[src/rtl/systolic_seq_pkg.sv]
// Purpose: shared types and sizing for the systolic array sequencer.
// Latency: n/a (declarations only).
// Backpressure: n/a.
package systolic_seq_pkg;

  localparam int N         = 32;
  localparam int KW        = 9;
  localparam int DRAIN_CYC = 2 * N - 2;

  typedef enum logic [1:0] {
    ST_IDLE  = 2'd0,
    ST_CLEAR = 2'd1,
    ST_RUN   = 2'd2,
    ST_DONE  = 2'd3
  } state_t;

  // Skew (n-1) plus propagation (n-1) steps that follow the k operand beats.
  function automatic int drain_of(input int n);
    return 2 * n - 2;
  endfunction

  // Step counter must hold k_len_max + drain without wrapping.
  function automatic int cnt_width(input int n, input int kw);
    return $clog2((1 << kw) + 2 * n);
  endfunction

endpackage

[src/rtl/systolic_seq_skew_mask_gen.sv]
// Purpose: diagonal skew mask; row/col i is live for steps i .. i+klen-1.
// Latency: combinational.
// Backpressure: run_en low (stalled or not running) forces the mask to zero.
// Ports: cnt (current step), klen (latched inner length), run_en, row_valid[N].
module skew_mask_gen #(
  parameter int N  = 32,
  parameter int KW = 9,
  parameter int CW = 10
) (
  input  logic [CW-1:0] cnt,
  input  logic [KW-1:0] klen,
  input  logic          run_en,
  output logic [N-1:0]  row_valid
);

  always_comb begin
    row_valid = '0;
    for (int i = 0; i < N; i++) begin
      row_valid[i] = run_en && (cnt >= CW'(i)) && (cnt < CW'(i) + CW'(klen));
    end
  end

endmodule

[src/rtl/systolic_seq.sv]
// Purpose: sequences one N x N tile multiply: clear, k+drain array steps, done pulse.
// Latency: done arrives k_len + 2N cycles after start is accepted (plus one per stalled step).
// Backpressure: stall freezes the step counter and drops pe_en, read strobes and row_valid.
// Ports: clk, rst_n, start/k_len (request), stall (operand buffers not ready),
//        busy, a_rd_en/b_rd_en/rd_addr (operand reads), pe_clear/pe_en/row_valid (array control), done.
module systolic_seq #(
  parameter int N  = systolic_seq_pkg::N,
  parameter int KW = systolic_seq_pkg::KW
) (
  input  logic          clk,
  input  logic          rst_n,
  input  logic          start,
  input  logic [KW-1:0] k_len,
  input  logic          stall,
  output logic          busy,
  output logic          a_rd_en,
  output logic          b_rd_en,
  output logic [KW-1:0] rd_addr,
  output logic          pe_clear,
  output logic          pe_en,
  output logic [N-1:0]  row_valid,
  output logic          done
);

  import systolic_seq_pkg::*;

  localparam int CW    = cnt_width(N, KW);
  localparam int DRAIN = drain_of(N);

  state_t        state_q, state_d;
  logic [CW-1:0] cnt_q;
  logic [KW-1:0] klen_q;
  logic [KW-1:0] rd_addr_q;
  logic [CW-1:0] last_step;
  logic          run_go;
  logic          rd_go;
  logic          accept;

  // Steps are numbered from 0, so the final array step is klen + drain - 1;
  // the DONE cycle that follows is when every accumulator is settled.
  assign last_step = CW'(klen_q) + CW'(DRAIN) - CW'(1);
  assign run_go    = (state_q == ST_RUN) && !stall;
  assign rd_go     = run_go && (cnt_q < CW'(klen_q));
  assign accept    = (state_q == ST_IDLE) && start && (k_len != '0);

  always_ff @(posedge clk or negedge rst_n) begin
    if (!rst_n) begin
      state_q   <= ST_IDLE;
      cnt_q     <= '0;
      klen_q    <= '0;
      rd_addr_q <= '0;
    end else begin
      state_q <= state_d;
      if (accept) klen_q <= k_len;
      if (state_q == ST_CLEAR) cnt_q <= '0;
      else if (run_go)         cnt_q <= cnt_q + CW'(1);
      if (rd_go) rd_addr_q <= cnt_q[KW-1:0];
    end
  end

  always_comb begin
    state_d  = state_q;
    busy     = 1'b1;
    pe_clear = 1'b0;
    pe_en    = 1'b0;
    a_rd_en  = 1'b0;
    b_rd_en  = 1'b0;
    done     = 1'b0;
    // Address follows the counter while reading, otherwise holds the last read.
    rd_addr  = rd_addr_q;
    unique case (state_q)
      ST_IDLE: begin
        busy = 1'b0;
        if (accept) state_d = ST_CLEAR;
      end
      ST_CLEAR: begin
        pe_clear = 1'b1;
        state_d  = ST_RUN;
      end
      ST_RUN: begin
        pe_en   = run_go;
        a_rd_en = rd_go;
        b_rd_en = rd_go;
        if (rd_go) rd_addr = cnt_q[KW-1:0];
        if (run_go && (cnt_q == last_step)) state_d = ST_DONE;
      end
      ST_DONE: begin
        done    = 1'b1;
        state_d = ST_IDLE;
      end
      default: state_d = ST_IDLE;
    endcase
  end

  skew_mask_gen #(
    .N  (N),
    .KW (KW),
    .CW (CW)
  ) u_skew (
    .cnt       (cnt_q),
    .klen      (klen_q),
    .run_en    (run_go),
    .row_valid (row_valid)
  );

endmodule
[config.mk]
export PLATFORM = ihp-sg13g2
export DESIGN_NAME = systolic_seq
export DESIGN_NICKNAME = d
export VERILOG_FILES = /design/src/rtl/systolic_seq_pkg.sv /design/src/rtl/systolic_seq_skew_mask_gen.sv /design/src/rtl/systolic_seq.sv
export SDC_FILE = /design/constraint.sdc
export NUM_CORES = 1
export LEC_CHECK = 0
export BUFFER_PORTS_ARGS = -buffer_cell sg13g2_buf_2
export CORE_AREA = 25 25 220 223
export CTS_CLUSTER_DIAMETER = 60
export DETAILED_ROUTE_END_ITERATION = 12
export DIE_AREA = 0 0 245 248
export PLACE_DENSITY = 0.59
export SYNTH_ARGS = -nofsm -noshare
export SYNTH_HDL_FRONTEND = slang
export SYNTH_SLANG_ARGS = --single-unit
[constraint.sdc]
create_clock -name clk -period 5.3 [get_ports clk]
set_input_delay 0 -clock clk [delete_from_list [all_inputs] [get_ports clk]]
set_output_delay 0 -clock clk [all_outputs]
set_load 0.005 [all_outputs]
== Yosys cells after proc, flatten, opt, wreduce, memory -nomap -nowiden ==
Index checks and enable logic that the tools add are counted.

* RAM bits: 0
* Register bits: 30
* Bits of input ports: 13
* Bits in latches: 0
* Memories kept: 0
* Bits in read-only memories: 0

* $mul: 0
* Reduce and logical (&&, ||, !) cells: 72
* Divide/modulo/power cells: 0
* Add/sub/neg operators: 34
* Bitwise operators: 0
* Mux-type cells: 12
* Order comparisons: 63
* Equality and inequality tests: 6
* Shift-type cells: 0

{| class="wikitable"
|+ Operator list
! kind !! number
|-
| less-than comparator 10 bit || 31
|-
| adder 5 x 9 -> 10 bit, first input constant || 16
|-
| greater-or-equal comparator 10 x 5 -> 1 bit, second input constant || 16
|-
| adder 4 x 9 -> 10 bit, first input constant || 8
|-
| greater-or-equal comparator 10 x 4 -> 1 bit, second input constant || 8
|-
| logical AND 1 bit || 67
|-
| adder 3 x 9 -> 10 bit, first input constant || 4
|-
| greater-or-equal comparator 10 x 3 -> 1 bit, second input constant || 4
|-
| adder 2 x 9 -> 10 bit, first input constant || 2
|-
| greater-or-equal comparator 10 x 2 -> 1 bit, second input constant || 2
|-
| two-way mux 10 bit || 2
|-
| two-way mux 9 bit || 2
|-
| adder 1 x 9 -> 10 bit, first input constant || 1
|-
| adder 10 x 1 -> 10 bit, second input constant || 1
|-
| adder 9 x 6 -> 10 bit, second input constant || 1
|-
| equality test 10 bit || 1
|-
| greater-or-equal comparator 10 x 1 -> 1 bit, second input constant || 1
|-
| less-than comparator 10 x 9 -> 1 bit || 1
|-
| subtractor 10 x 1 -> 10 bit, second input constant || 1
|-
| nonzero test 9 bit || 1
|-
| case mux 2 bit (4 select lines) || 1
|-
| two-way mux 1 bit || 5
|-
| equality test 2 bit, second input constant || 2
|-
| two-way mux 2 bit || 2
|-
| 7 further kinds || 7
|}

== Longest topological paths before layout ==
Gate-level depths: netlist of the first run.

* Word-level depth: 6
* Gate-level depth with buffers: 15
* Gate-level depth less buffers: 10

== Hierarchy ==
A second synthesis of the first run with hierarchy kept.

* Cells, all modules: 1641
* Area total of the unflattened synthesis: 16919.2 sq um

{| class="wikitable"
|+ Modules (own cells, without submodules)
! module !! seq. area each (sq um) !! cells each !! times used !! area each (sq um)
|-
| skew_mask_gen || 0.0 || 1465 || 1 || 13834.8
|-
| systolic_seq || 1469.7 || 176 || 1 || 3084.4
|}

== Least setup slack after synthesis of the first run ==
OpenSTA, ideal clock, no wires.

* Path kind: flip-flop to flip-flop
* From: register klen_q[0]
* To: register rd_addr_q[2]
* Path slack: 3.610 ns
* Library setup time: 0.127 ns
* Data required time: 5.173 ns
* Clock period less this slack: 1.690 ns
* Arrival: 1.562 ns
* Cell stages (with the launch flop): 15
* Cell sequence: dfrbpq_1 buf_8 nor2b_1 buf_4 a21oi_1 o21ai_1 buf_2 nand3_1 a21oi_1 a21oi_1 o21ai_1 o21ai_1 nand2_1 buf_2 mux2_1

* Word-level cells in the longest chain between the ends: 3

{| class="wikitable"
|+ Ends and longest elaborated chain
! what !! RTL line !! text
|-
| start: declaration || systolic_seq.sv:32 || <nowiki>logic [KW-1:0] klen_q;</nowiki>
|-
| start signal: assignment || systolic_seq.sv:54 || <nowiki>if (accept) klen_q <= k_len;</nowiki>
|-
| less-than comparator 10 x 9 -> 1 bit || systolic_seq.sv:43 || <nowiki>assign rd_go = run_go && (cnt_q < CW'(klen_q));</nowiki>
|-
| logical AND 1 bit || systolic_seq.sv:43 ||
|-
| two-way mux 9 bit || -- ||
|-
| end signal: assignment || systolic_seq.sv:57 || <nowiki>if (rd_go) rd_addr_q <= cnt_q[KW-1:0];</nowiki>
|-
| end: declaration || systolic_seq.sv:33 || <nowiki>logic [KW-1:0] rd_addr_q;</nowiki>
|}

Every way passes these cells.
A chain may end at the register's enable or synchronous reset.

== Worst setup path in the final report of the first run ==
* From: register klen_q[1]
* To: output row_valid[27]

* Word-level cells in the longest chain between the ends: 3

{| class="wikitable"
|+ Ends and longest elaborated chain
! what !! RTL line !! text
|-
| adder 5 x 9 -> 10 bit || systolic_seq_skew_mask_gen.sv:19 || <nowiki>row_valid[i] = run_en && (cnt >= CW'(i)) && (cnt < CW'(i) + CW'(klen));</nowiki>
|-
| less-than comparator 10 bit || systolic_seq_skew_mask_gen.sv:19 ||
|-
| logical AND 1 bit || systolic_seq_skew_mask_gen.sv:19 ||
|-
| end: declaration || systolic_seq.sv:21 || <nowiki>output logic [N-1:0] row_valid,</nowiki>
|}

Every way passes these cells.

==> results of run 1 <==
[cell type report]
type / count / area share
inverter: 39 / 0.0129
timing repair buffer: 256 / 0.116
multi-input combinational: 1374 / 0.771
clock inverter: 2 / 0.000643
clock buffer: 9 / 0.0125
sequential: 30 / 0.0868
[power groups by stage]
stage                     logic, mW  registers, mW  clock network, mW
final                          3.11          0.437              0.192
after global routing           3.32          0.445              0.203
after CTS                      2.96          0.440              0.192
after detailed placement       2.95          0.438                  0
after global placement         2.93          0.441                  0
after floorplan                2.36          0.408                  0
[metrics by stage]
stage	instances	setup slack [ns]	instance area (µm²)
final	1710	2.28	16900
after global routing	1710	2.04	16900
after detailed placement	1699	2.56	16700
after global placement	1699	2.54	16700
after floorplan	1676	3.61	16900
after CTS	1710	2.35	16900
[sequential cells by signal (all words and copies together) (netlist names)]
register / flops
cnt_q: 10
klen_q: 9
rd_addr_q: 9
state_q: 2
[cells by family after synthesis]
| family | Yosys count | share of synthesized area |
|---|---|---|
| buffers and inverters | 272 | 0.139 |
| and+or+nand+nor | 712 | 0.352 |
| AOI/OAI and AO/OA | 571 | 0.339 |
| muxes | 24 | 0.0258 |
| DFF | 30 | 0.0872 |
| xor gates and xnor gates | 67 | 0.0577 |
[layer usage]
metal,vias to the layer above,routed length [µm],GRT usage
Metal5,-,1010,0.00303
Metal4,83,7710,0.0130
Metal3,1102,28500,0.214
Metal2,6191,24100,0.289
Metal1,5901,-,-
[synthesized netlist by cell type, drive strengths merged]
library cell    n
or2            20
nor2b          12
and3           11
dfrbpq         30
a22oi          47
nor2          214
and2           34
nand2b         28
inv            39
or4             3
and4            1
buf           233
xnor2          58
nor4           18
o21ai         261
xor2            9
nand2         207
mux2           24
or3             9
a221oi         66
nand3          81
nor3           54
a21oi         173
nand4          19
a21o           24
nand3b          1
[path summary, 6_finish.rpt]
path	startpoint	endpoint	slack, ns	depth (start not counted)
max	klen_q[1]	row_valid[27]	2.28	15
min	k_len[7]	klen_q[7]	0.04	2
max reg2reg	cnt_q[1]	rd_addr_q[7]	2.68	14
min reg2reg	rd_addr_q[8]	rd_addr_q[8]	0.32	1
max in group asynchronous	rst_n	rd_addr_q[5]	4.73	3
min in group asynchronous	rst_n	rd_addr_q[2]	0.06	1
==> impl_metrics.toml, run 1 <==
[run_status]
run_status = "complete, no violations"

[sta]
fin_worst_hold_slack_ns = 0.0380
rsz_0062_raised_after_global_routing = "no"
timing.fmax_ghz = 0.331
finalCritPeriodShare = 0.570
fanout_violations = 0
setup_viol = 0
finalWorstPathRequiredPeriod_ns = 3.02
worst_pin_slew_ns = 0.563
max_slew_violation_count = 0
timing.slew.headroom = 0.776
timing.setup.tns_ns = 0
final_hold_viol_count = 0
clock_tree_skew_after_final_layout_ns = 0.00234

[global_route]
antenna_found_initial = 0
grt_pass1_vias = 12100
gr-usage-all-layers = 0.128
grt_max_degree = 9
global_route.overflow_total = 0
grt_first_pass_wirelength_um = 89700

[worst_setup_path]
slowest_stage = "sg13g2_o21ai_1"
crit_arrival_ns = 3.02
critical_path.most_common_cell = "sg13g2_buf_1"
critical_path.cell_chain = "buf_1, buf_1, buf_1, o21ai_1, inv_1, a21oi_1, and2_1, buf_1, nand2_1, a221oi_1, o21ai_1, a21oi_1, nand4_1, a221oi_1, buf_2"
criticalPathCategory = "reg2out"
crit_family = "compound AO/OA/AOI/OAI gates"
critPathCaptureType = "primary output"
crit_buf_inv = 6
critical_path.startpoint_type = "flop"
critical_path.max_stage_delay_ns = 0.47
cp_data_required_time_ns = 5.30
timing.critical_path.fanout_max = 8

[power_and_ir_drop]
static-leakage-power_nw = 1310
net-switching-power_mw = 2.27
power.share.clock = 0.051
intPower_mw = 1.46
power_mw = 3.74
vdd_ir_drop_max_uv = 8780
share_seq_of_total_power = 0.117
combinational_power_share = 0.832
pwr_density_cell_mw_per_mm2 = 221
fraction_of_power_spent_switching_nets = 0.608

[synth]
synth-seq-cells = 30
synth_top_area_frac = 0.140
netlist_area_mm2 = 0.0169
synth_top_cells_by_area = "sg13g2_o21ai_1 (14%), sg13g2_a21oi_1 (9.3%), sg13g2_nor2_1 (9.0%)"
synth_top_cell_by_area = "sg13g2_o21ai_1"
yosys.cell_types.count = 36
synthesis.instances = 1676
synth_sequential_area_ratio = 0.0872
post_synth.cell_area_avg_um2 = 10.1
synth_warnings = 1
postSynthNetCount = 1689

[clocking]
clk_latency_ns = 0.17
cts.repair.resized = 0
total_clock_buffers_created_by_cts = 9
post_cts.repair.setup_buffers = 0
tritoncts = "done"
cts_root_buf = "sg13g2_buf_8"
clk_pin_slew_ns = 0.03
cts-hold-fix-buffers = 0
tritoncts_num_sinks = 30
h-tree-depth = 3
cts-root-to-sink-buffers = 2

[floorplanning]
ioPinCount = 60
floorplan.die_area_mm2 = 0.0608
die_height_um = 248
die_span_in_x_um = 245
floorplan.tapcells = 0
initial_core_util = 0.450
core-area_mm2 = 0.0375
row_count = 51

[cells_and_area]
postLayoutCoreUtil = 0.452
sequential_cell_area_mm2 = 0.00147
syn2layout_area_growth_pct = 0.409
post_route_cells_drive_above_1_share = 0.0485
footprint_of_the_multi_input_gates_mm2 = 0.0130
finalNetCount = 1723
layout.cells.most_common = "sg13g2_o21ai_1"
nFillCells = 2582
antenna_cells = 0
mostFrequentLayoutCells = "sg13g2_o21ai_1 (261), sg13g2_nor2_1 (210), sg13g2_nand2_1 (206)"

[detailed_routing]
drt-pass1-iter-count = 5
wl_um = 61300
avgViaCountPerCell = 7.76
drt_drc_violations_left = 0
drt_first_iter_violations = 1573
via_count = 13300
wire_per_inst_um = 35.9
drtAntennaViolNets = 0

[place]
port_buffers = 59
hpwlAfterDp_um = 50000
finalWeightedCongestion = 0.609

[min_path]
worst_hold_path_type = "in2reg"

[job]
cap_viol_max_count = 0
No activity file was read; power rests on OpenSTA's default activity.
==> inputs of run 2 (changes only) <==
--- a/config.mk
+++ b/config.mk
@@ -5,12 +5,13 @@
 export SDC_FILE = /design/constraint.sdc
 export NUM_CORES = 1
 export LEC_CHECK = 0
+export ABC_AREA = 1
 export BUFFER_PORTS_ARGS = -buffer_cell sg13g2_buf_2
-export CORE_AREA = 25 25 220 223
+export CORE_AREA = 25 25 199 202
 export CTS_CLUSTER_DIAMETER = 60
 export DETAILED_ROUTE_END_ITERATION = 12
-export DIE_AREA = 0 0 245 248
-export PLACE_DENSITY = 0.59
+export DIE_AREA = 0 0 224 227
+export PLACE_DENSITY = 0.6
 export SYNTH_ARGS = -nofsm -noshare
 export SYNTH_HDL_FRONTEND = slang
 export SYNTH_SLANG_ARGS = --single-unit
==> constraint.sdc (replaced) <==
create_clock -name clk -period 3 [get_ports clk]
set_input_delay 0 -clock clk [delete_from_list [all_inputs] [get_ports clk]]
set_output_delay 0 -clock clk [all_outputs]
set_load 0.005 [all_outputs]
==> run 2 against run 1 <==
- cell area down 18%
- routed wire length down 31%
- global-route usage is 1.9 points lower
- count of clock-buffer cells in the layout is the same
- die area shrank 16%
- clock power increased by 76%
- sequential share of layout area rose by 1.9 points
- critical endpoint is now row_valid[8]
- worst setup slack lost 1.6 ns
- sequential cell count did not move
- total power is 47% higher
- register-to-register slack lost 1.6 ns
- clock skew grew 0.00078 ns
==> impl_metrics.toml, run 2 <==
[worst_setup_path]
timing.critical_path.fanout_max = 8
startpoint = "klen_q[4]"
critical_path.startpoint_type = "flop"
worst_r2r_startpoint = "cnt_q[1]"
cp_data_required_time_ns = 3.00
critPathCaptureType = "primary output"
rr_endpoint = "rd_addr_q[5]"
worst_r2r_path_depth = 14
rrSetupSlack_ns = 1.12
criticalPathCategory = "reg2out"
crit_arrival_ns = 2.34

[detailed_routing]
wire_per_inst_um = 28.2
via_count = 9820
avgViaCountPerCell = 6.49
drt-pass1-iter-count = 5
drtAntennaViolNets = 0
drt_drc_violations_left = 0
wl_um = 42600
drt_first_iter_violations = 881

[sta]
finalWorstPathRequiredPeriod_ns = 2.34
timing.slew.headroom = 0.829
max_slew_violation_count = 0
timing.setup.tns_ns = 0
setup_viol = 0
final_hold_viol_count = 0
fanout_violations = 0
timing.fmax_ghz = 0.427
clock_tree_skew_after_final_layout_ns = 0.00312
finalCritPeriodShare = 0.781
worst_pin_slew_ns = 0.428
rsz_0062_raised_after_global_routing = "no"
fin_worst_hold_slack_ns = 0.0258

[synth]
yosys.cell_types.count = 33
synthesis.instances = 1423
synth_top_area_frac = 0.212
netlist_area_mm2 = 0.0133
synth_top_cell_by_area = "sg13g2_nand2_1"
synth_sequential_area_ratio = 0.110
synth_top_cells_by_area = "sg13g2_nand2_1 (21%), sg13g2_dfrbpq_1 (11%), sg13g2_nor2_1 (11%)"
synth-seq-cells = 30
synth_flop_cell = "sg13g2_dfrbpq_1"
synth_warnings = 1
post_synth.cell_area_avg_um2 = 9.37
synth_top_cells_by_count = "sg13g2_nand2_1 (389), sg13g2_nor2_1 (199), sg13g2_a21oi_1 (137)"
postSynthNetCount = 1436
synth.most_common_cell = "sg13g2_nand2_1"

[clocking]
tritoncts_num_sinks = 30
cts-hold-fix-buffers = 0
clk_latency_ns = 0.17
post_cts.repair.setup_buffers = 0
cts-root-to-sink-buffers = 2
cts_root_buf = "sg13g2_buf_8"
clk_pin_slew_ns = 0.03
tritoncts = "done"
total_clock_buffers_created_by_cts = 9
h-tree-depth = 3
cts.repair.resized = 0

[cells_and_area]
nFillCells = 2093
footprint_of_the_multi_input_gates_mm2 = 0.0100
antenna_cells = 0
syn2layout_area_growth_pct = 4.48
layout_top_registers = "cnt_q x10, klen_q x9, rd_addr_q x9"
sequential_cell_area_mm2 = 0.00147
finalNetCount = 1525
mostFrequentLayoutCells = "sg13g2_nand2_1 (389), sg13g2_nor2_1 (199), sg13g2_a21oi_1 (137)"
instances_no_fill = 1512
post_route_cells_drive_above_1_share = 0.103
largest_register_ff_count = 10
top_register = "cnt_q"
layout.cells.most_common = "sg13g2_nand2_1"

[floorplanning]
initial_core_util = 0.442
row_count = 46
core-area_mm2 = 0.0301
die_span_in_x_um = 224
floorplan.die_area_mm2 = 0.0508
floorplan.tapcells = 0
ioPinCount = 60
die_height_um = 227

[power_and_ir_drop]
net-switching-power_mw = 3.19
static-leakage-power_nw = 1040
vdd_ir_drop_max_uv = 14700
combinational_power_share = 0.786
power.share.clock = 0.062
fraction_of_power_spent_switching_nets = 0.581
pwr_density_cell_mw_per_mm2 = 394
share_seq_of_total_power = 0.152
intPower_mw = 2.30

[min_path]
hold_start = "k_len[6]"
worst_hold_path.endpoint = "klen_q[6]"
worstHoldPathCells = 3
worst_hold_path_type = "in2reg"

[global_route]
grt_first_pass_wirelength_um = 63600
global_route.overflow_total = 0
antenna_found_initial = 0
gr-max-usage-layer = "Metal2"
grt_pass1_vias = 9027
grt_util_metal2 = 0.271
global_route.usage.metal4 = 0.00904
gr-usage-all-layers = 0.108
grt_max_degree = 9
globalRoutemetal3Util = 0.166

[place]
finalWeightedCongestion = 0.554
hpwlAfterDp_um = 35700
port_buffers = 59
dp_cells = 1501

[job]
cap_viol_max_count = 0

[run_status]
run_status = "complete, no violations"
-- run 2: changes by cell type after synthesis, sizes merged, moves of 36 or more --
cell	change
buf	-138
nor3	-36
o21ai	-188
a221oi	-66
inv	+111
nand2	+216
-- run 2: critical path: stages (launching register included) --
cell and delay [ns]:
sg13g2_dfrbpq_1 0.34, sg13g2_buf_1 0.21, sg13g2_nand2_1 0.11, sg13g2_buf_1 0.21, sg13g2_nor2_2 0.14, sg13g2_buf_1 0.22
sg13g2_xnor2_1 0.33, sg13g2_a21oi_1 0.17, sg13g2_a22oi_1 0.10, sg13g2_nand2_1 0.07, sg13g2_a21oi_1 0.14, sg13g2_buf_2 0.12
-- run 2: layout make-up --
cell class | instances | area share
Clock buffer | 9 | 0.0152
Clock inverter | 2 | 0.000782
Inverter | 150 | 0.0620
Multi-Input combinational cell | 1148 | 0.719
Sequential cell | 30 | 0.106
Timing Repair Buffer | 173 | 0.0978
-- run 2: metal layers --
metal,routed length (µm),share of wire,vias to the layer above
Metal5,66,0.0015,-
Metal4,4390,0.10,10
Metal3,18500,0.43,588
Metal2,19600,0.46,4481
Metal1,-,-,4741
-- run 2: worst max-delay path by stage --
stage | cells after the start | slack [ns] | end
CTS | 11 | 0.75 | row_valid[8]
global route | 13 | 0.55 | row_valid[4]
global placement | 11 | 0.94 | row_valid[8]
finish | 11 | 0.66 | row_valid[8]
floorplan | 16 | 1.71 | rd_addr_q[0]
detailed placement | 11 | 0.96 | row_valid[8]
-- run 2: logic make-up after synthesis --
family / count (synthesis) / share of synthesized area
compound gates: 292 / 0.210
buf+inv: 245 / 0.139
xor+xnor: 61 / 0.0664
simple gates: 795 / 0.474
flops: 30 / 0.110
-- run 2: metrics by stage --
step	area [µm²]	power, mW	setup slack, ns	utilization
after floorplan	13300	4.01	1.71	-
after global placement	13700	4.99	0.940	0.455
after detailed placement	13700	5.02	0.962	0.455
after CTS	13900	5.38	0.747	0.462
after global routing	13900	5.94	0.548	0.462
final	13900	5.49	0.656	0.462
-- run 2: power groups by stage --
stage	sequential, mW	clock (mW)	combinational, mW
after floorplan	0.744	0	3.26
after global routing	0.844	0.358	4.74
after detailed placement	0.831	0	4.19
after global placement	0.833	0	4.16
after CTS	0.829	0.343	4.21
final	0.834	0.338	4.32
==> inputs of run 3 (changes only) <==
==> constraint.sdc (replaced) <==
create_clock -name clk -period 2.25 [get_ports clk]
set_input_delay 0 -clock clk [delete_from_list [all_inputs] [get_ports clk]]
set_output_delay 0 -clock clk [all_outputs]
set_load 0.005 [all_outputs]
==> run 3 against run 2 <==
- routed wire length is 3.9% higher
- global-route usage is 0.47 points higher
- sequential power grew 35%
- sequential cell count unchanged
- count of clock-buffer cells in the layout unchanged
- total power up 35%
- critical path depth shrank 2
==> impl_metrics.toml, run 3 (synthesis gave the netlist of run 2 again) <==
[run_status]
run_status = "complete, no violations"

[sta]
fin_worst_hold_slack_ns = 0.0285
clock_tree_skew_after_final_layout_ns = 0.00684
max_slew_violation_count = 0
finalCritPeriodShare = 0.925
finalWorstPathRequiredPeriod_ns = 2.08
worst_pin_slew_ns = 0.366
rsz_0062_raised_after_global_routing = "no"
timing.fmax_ghz = 0.480
timing.setup.tns_ns = 0
final_hold_viol_count = 0
fanout_violations = 0
setup_viol = 0
timing.slew.headroom = 0.854

[global_route]
grt_max_degree = 9
antenna_found_initial = 0
grt_util_metal2 = 0.281
gr-usage-all-layers = 0.113
grt_first_pass_wirelength_um = 65900
gr-max-usage-layer = "Metal2"
global_route.overflow_total = 0
global_route.usage.metal4 = 0.0131
globalRoutemetal3Util = 0.172
grt_pass1_vias = 9289

[power_and_ir_drop]
vdd_ir_drop_max_uv = 31300
pwr_density_cell_mw_per_mm2 = 530
static-leakage-power_nw = 1030

[cells_and_area]
nFillCells = 2088
instances_no_fill = 1517
layout_top_registers = "cnt_q x10, klen_q x9, rd_addr_q x9"
layout.cells.most_common = "sg13g2_nand2_1"
largest_register_ff_count = 10
post_route_cells_drive_above_1_share = 0.107
finalNetCount = 1530
postLayoutCoreUtil = 0.464
mostFrequentLayoutCells = "sg13g2_nand2_1 (388), sg13g2_nor2_1 (199), sg13g2_a21oi_1 (137)"
syn2layout_area_growth_pct = 4.91
footprint_of_the_multi_input_gates_mm2 = 0.0100
antenna_cells = 0
sequential_cell_area_mm2 = 0.00147
top_register = "cnt_q"

[place]
hpwlAfterDp_um = 36700
finalWeightedCongestion = 0.552
dp_cells = 1506
port_buffers = 59

[floorplanning]
floorplan.die_area_mm2 = 0.0508
ioPinCount = 60
initial_core_util = 0.442
core-area_mm2 = 0.0301
die_span_in_x_um = 224
floorplan.tapcells = 0
die_height_um = 227
row_count = 46

[worst_setup_path]
slowest_stage = "sg13g2_xnor2_1"
startpoint = "klen_q[5]"
crit_path_end = "row_valid[8]"
worst_r2r_path_depth = 15
critical_path.cell_chain = "buf_1, nand2_2, nor2_2, xnor2_1, a21oi_1, a22oi_1, nand2_1, a21oi_1, buf_2"
critical_path.max_stage_delay_ns = 0.32
crit_arrival_ns = 2.08
criticalPathCategory = "reg2out"
rrSetupSlack_ns = 0.47
critical_path.most_common_cell = "sg13g2_a21oi_1"
cp_data_required_time_ns = 2.25
critPathCaptureType = "primary output"
critical_path.startpoint_type = "flop"
rr_endpoint = "rd_addr_q[4]"
worst_r2r_startpoint = "klen_q[1]"
timing.critical_path.fanout_max = 7

[detailed_routing]
drt-pass1-iter-count = 5
avgViaCountPerCell = 6.62
wire_per_inst_um = 29.2
via_count = 10000
drtAntennaViolNets = 0
drt_first_iter_violations = 895
wl_um = 44300
drt_drc_violations_left = 0

[clocking]
total_clock_buffers_created_by_cts = 9
tritoncts = "done"
cts-hold-fix-buffers = 0
clk_latency_ns = 0.17
post_cts.repair.setup_buffers = 0
cts-root-to-sink-buffers = 2
h-tree-depth = 3
tritoncts_num_sinks = 30
cts.repair.resized = 0
cts_root_buf = "sg13g2_buf_8"
clk_pin_slew_ns = 0.03

[min_path]
worst_hold_path_type = "in2reg"

[job]
cap_viol_max_count = 0
## run 3: cell types whose count changed in the layout (fill, tap and decap cells not counted)
cell            previous run  this run
sg13g2_buf_1             114       112
sg13g2_buf_4               0         1
sg13g2_nand2_2            34        35
sg13g2_nand2_1           389       388
sg13g2_buf_2              59        65
## run 3: metrics by stage
| step | setup WS, ns | instance area (µm²) | total power [mW] |
|---|---|---|---|
| 2_1_floorplan | 0.958 | 13300 | 5.34 |
| 3_3_place_gp | 0.235 | 13800 | 6.71 |
| 3_5_place_dp | 0.289 | 13800 | 6.76 |
| 4_1_cts | 0.0792 | 14000 | 7.25 |
| 5_1_grt | 0.0247 | 14000 | 8.02 |
| 6_report | 0.168 | 14000 | 7.42 |
## run 3: power by group
| group | total [mW] | switching (mW) | internal (mW) |
|---|---|---|---|
| logic | 5.83 | 3.99 | 1.84 |
| registers | 1.13 | 0.176 | 0.950 |
| clock network | 0.463 | 0.167 | 0.295 |
| total | 7.42 | 4.33 | 3.09 |
## run 3: worst min path at each step
stage | from | to | cells past startpoint
floorplan | rst_n | cnt_q[0] | 0
global placement | k_len[8] | klen_q[8] | 3
detailed placement | k_len[6] | klen_q[6] | 3
CTS | k_len[8] | klen_q[8] | 3
global route | k_len[0] | klen_q[0] | 3
finish | k_len[8] | klen_q[8] | 3
## run 3: area by class of cell
class,count,share of cell area
timing repair buffer,178,0.101
clock inverter,2,0.000778
clock buffer,9,0.0152
inverter,150,0.0617
multi-input combinational,1148,0.716
sequential,30,0.105
## run 3: critical path, delay by kind of cell, from the launching register on
kind | cells | cell delay, ns
flip-flops | 1 | 0.29
AO/OA/AOI/OAI | 3 | 0.47
buffers and inverters | 2 | 0.37
AND/OR/NAND/NOR | 3 | 0.46
XOR/XNOR | 1 | 0.32
## run 3: layer usage
| layer | vias up | wire [µm] |
|---|---|---|
| Metal1 | 4757 | - |
| Metal2 | 4637 | 19800 |
| Metal3 | 637 | 19200 |
| Metal4 | 14 | 5210 |
| Metal5 | - | 77 |
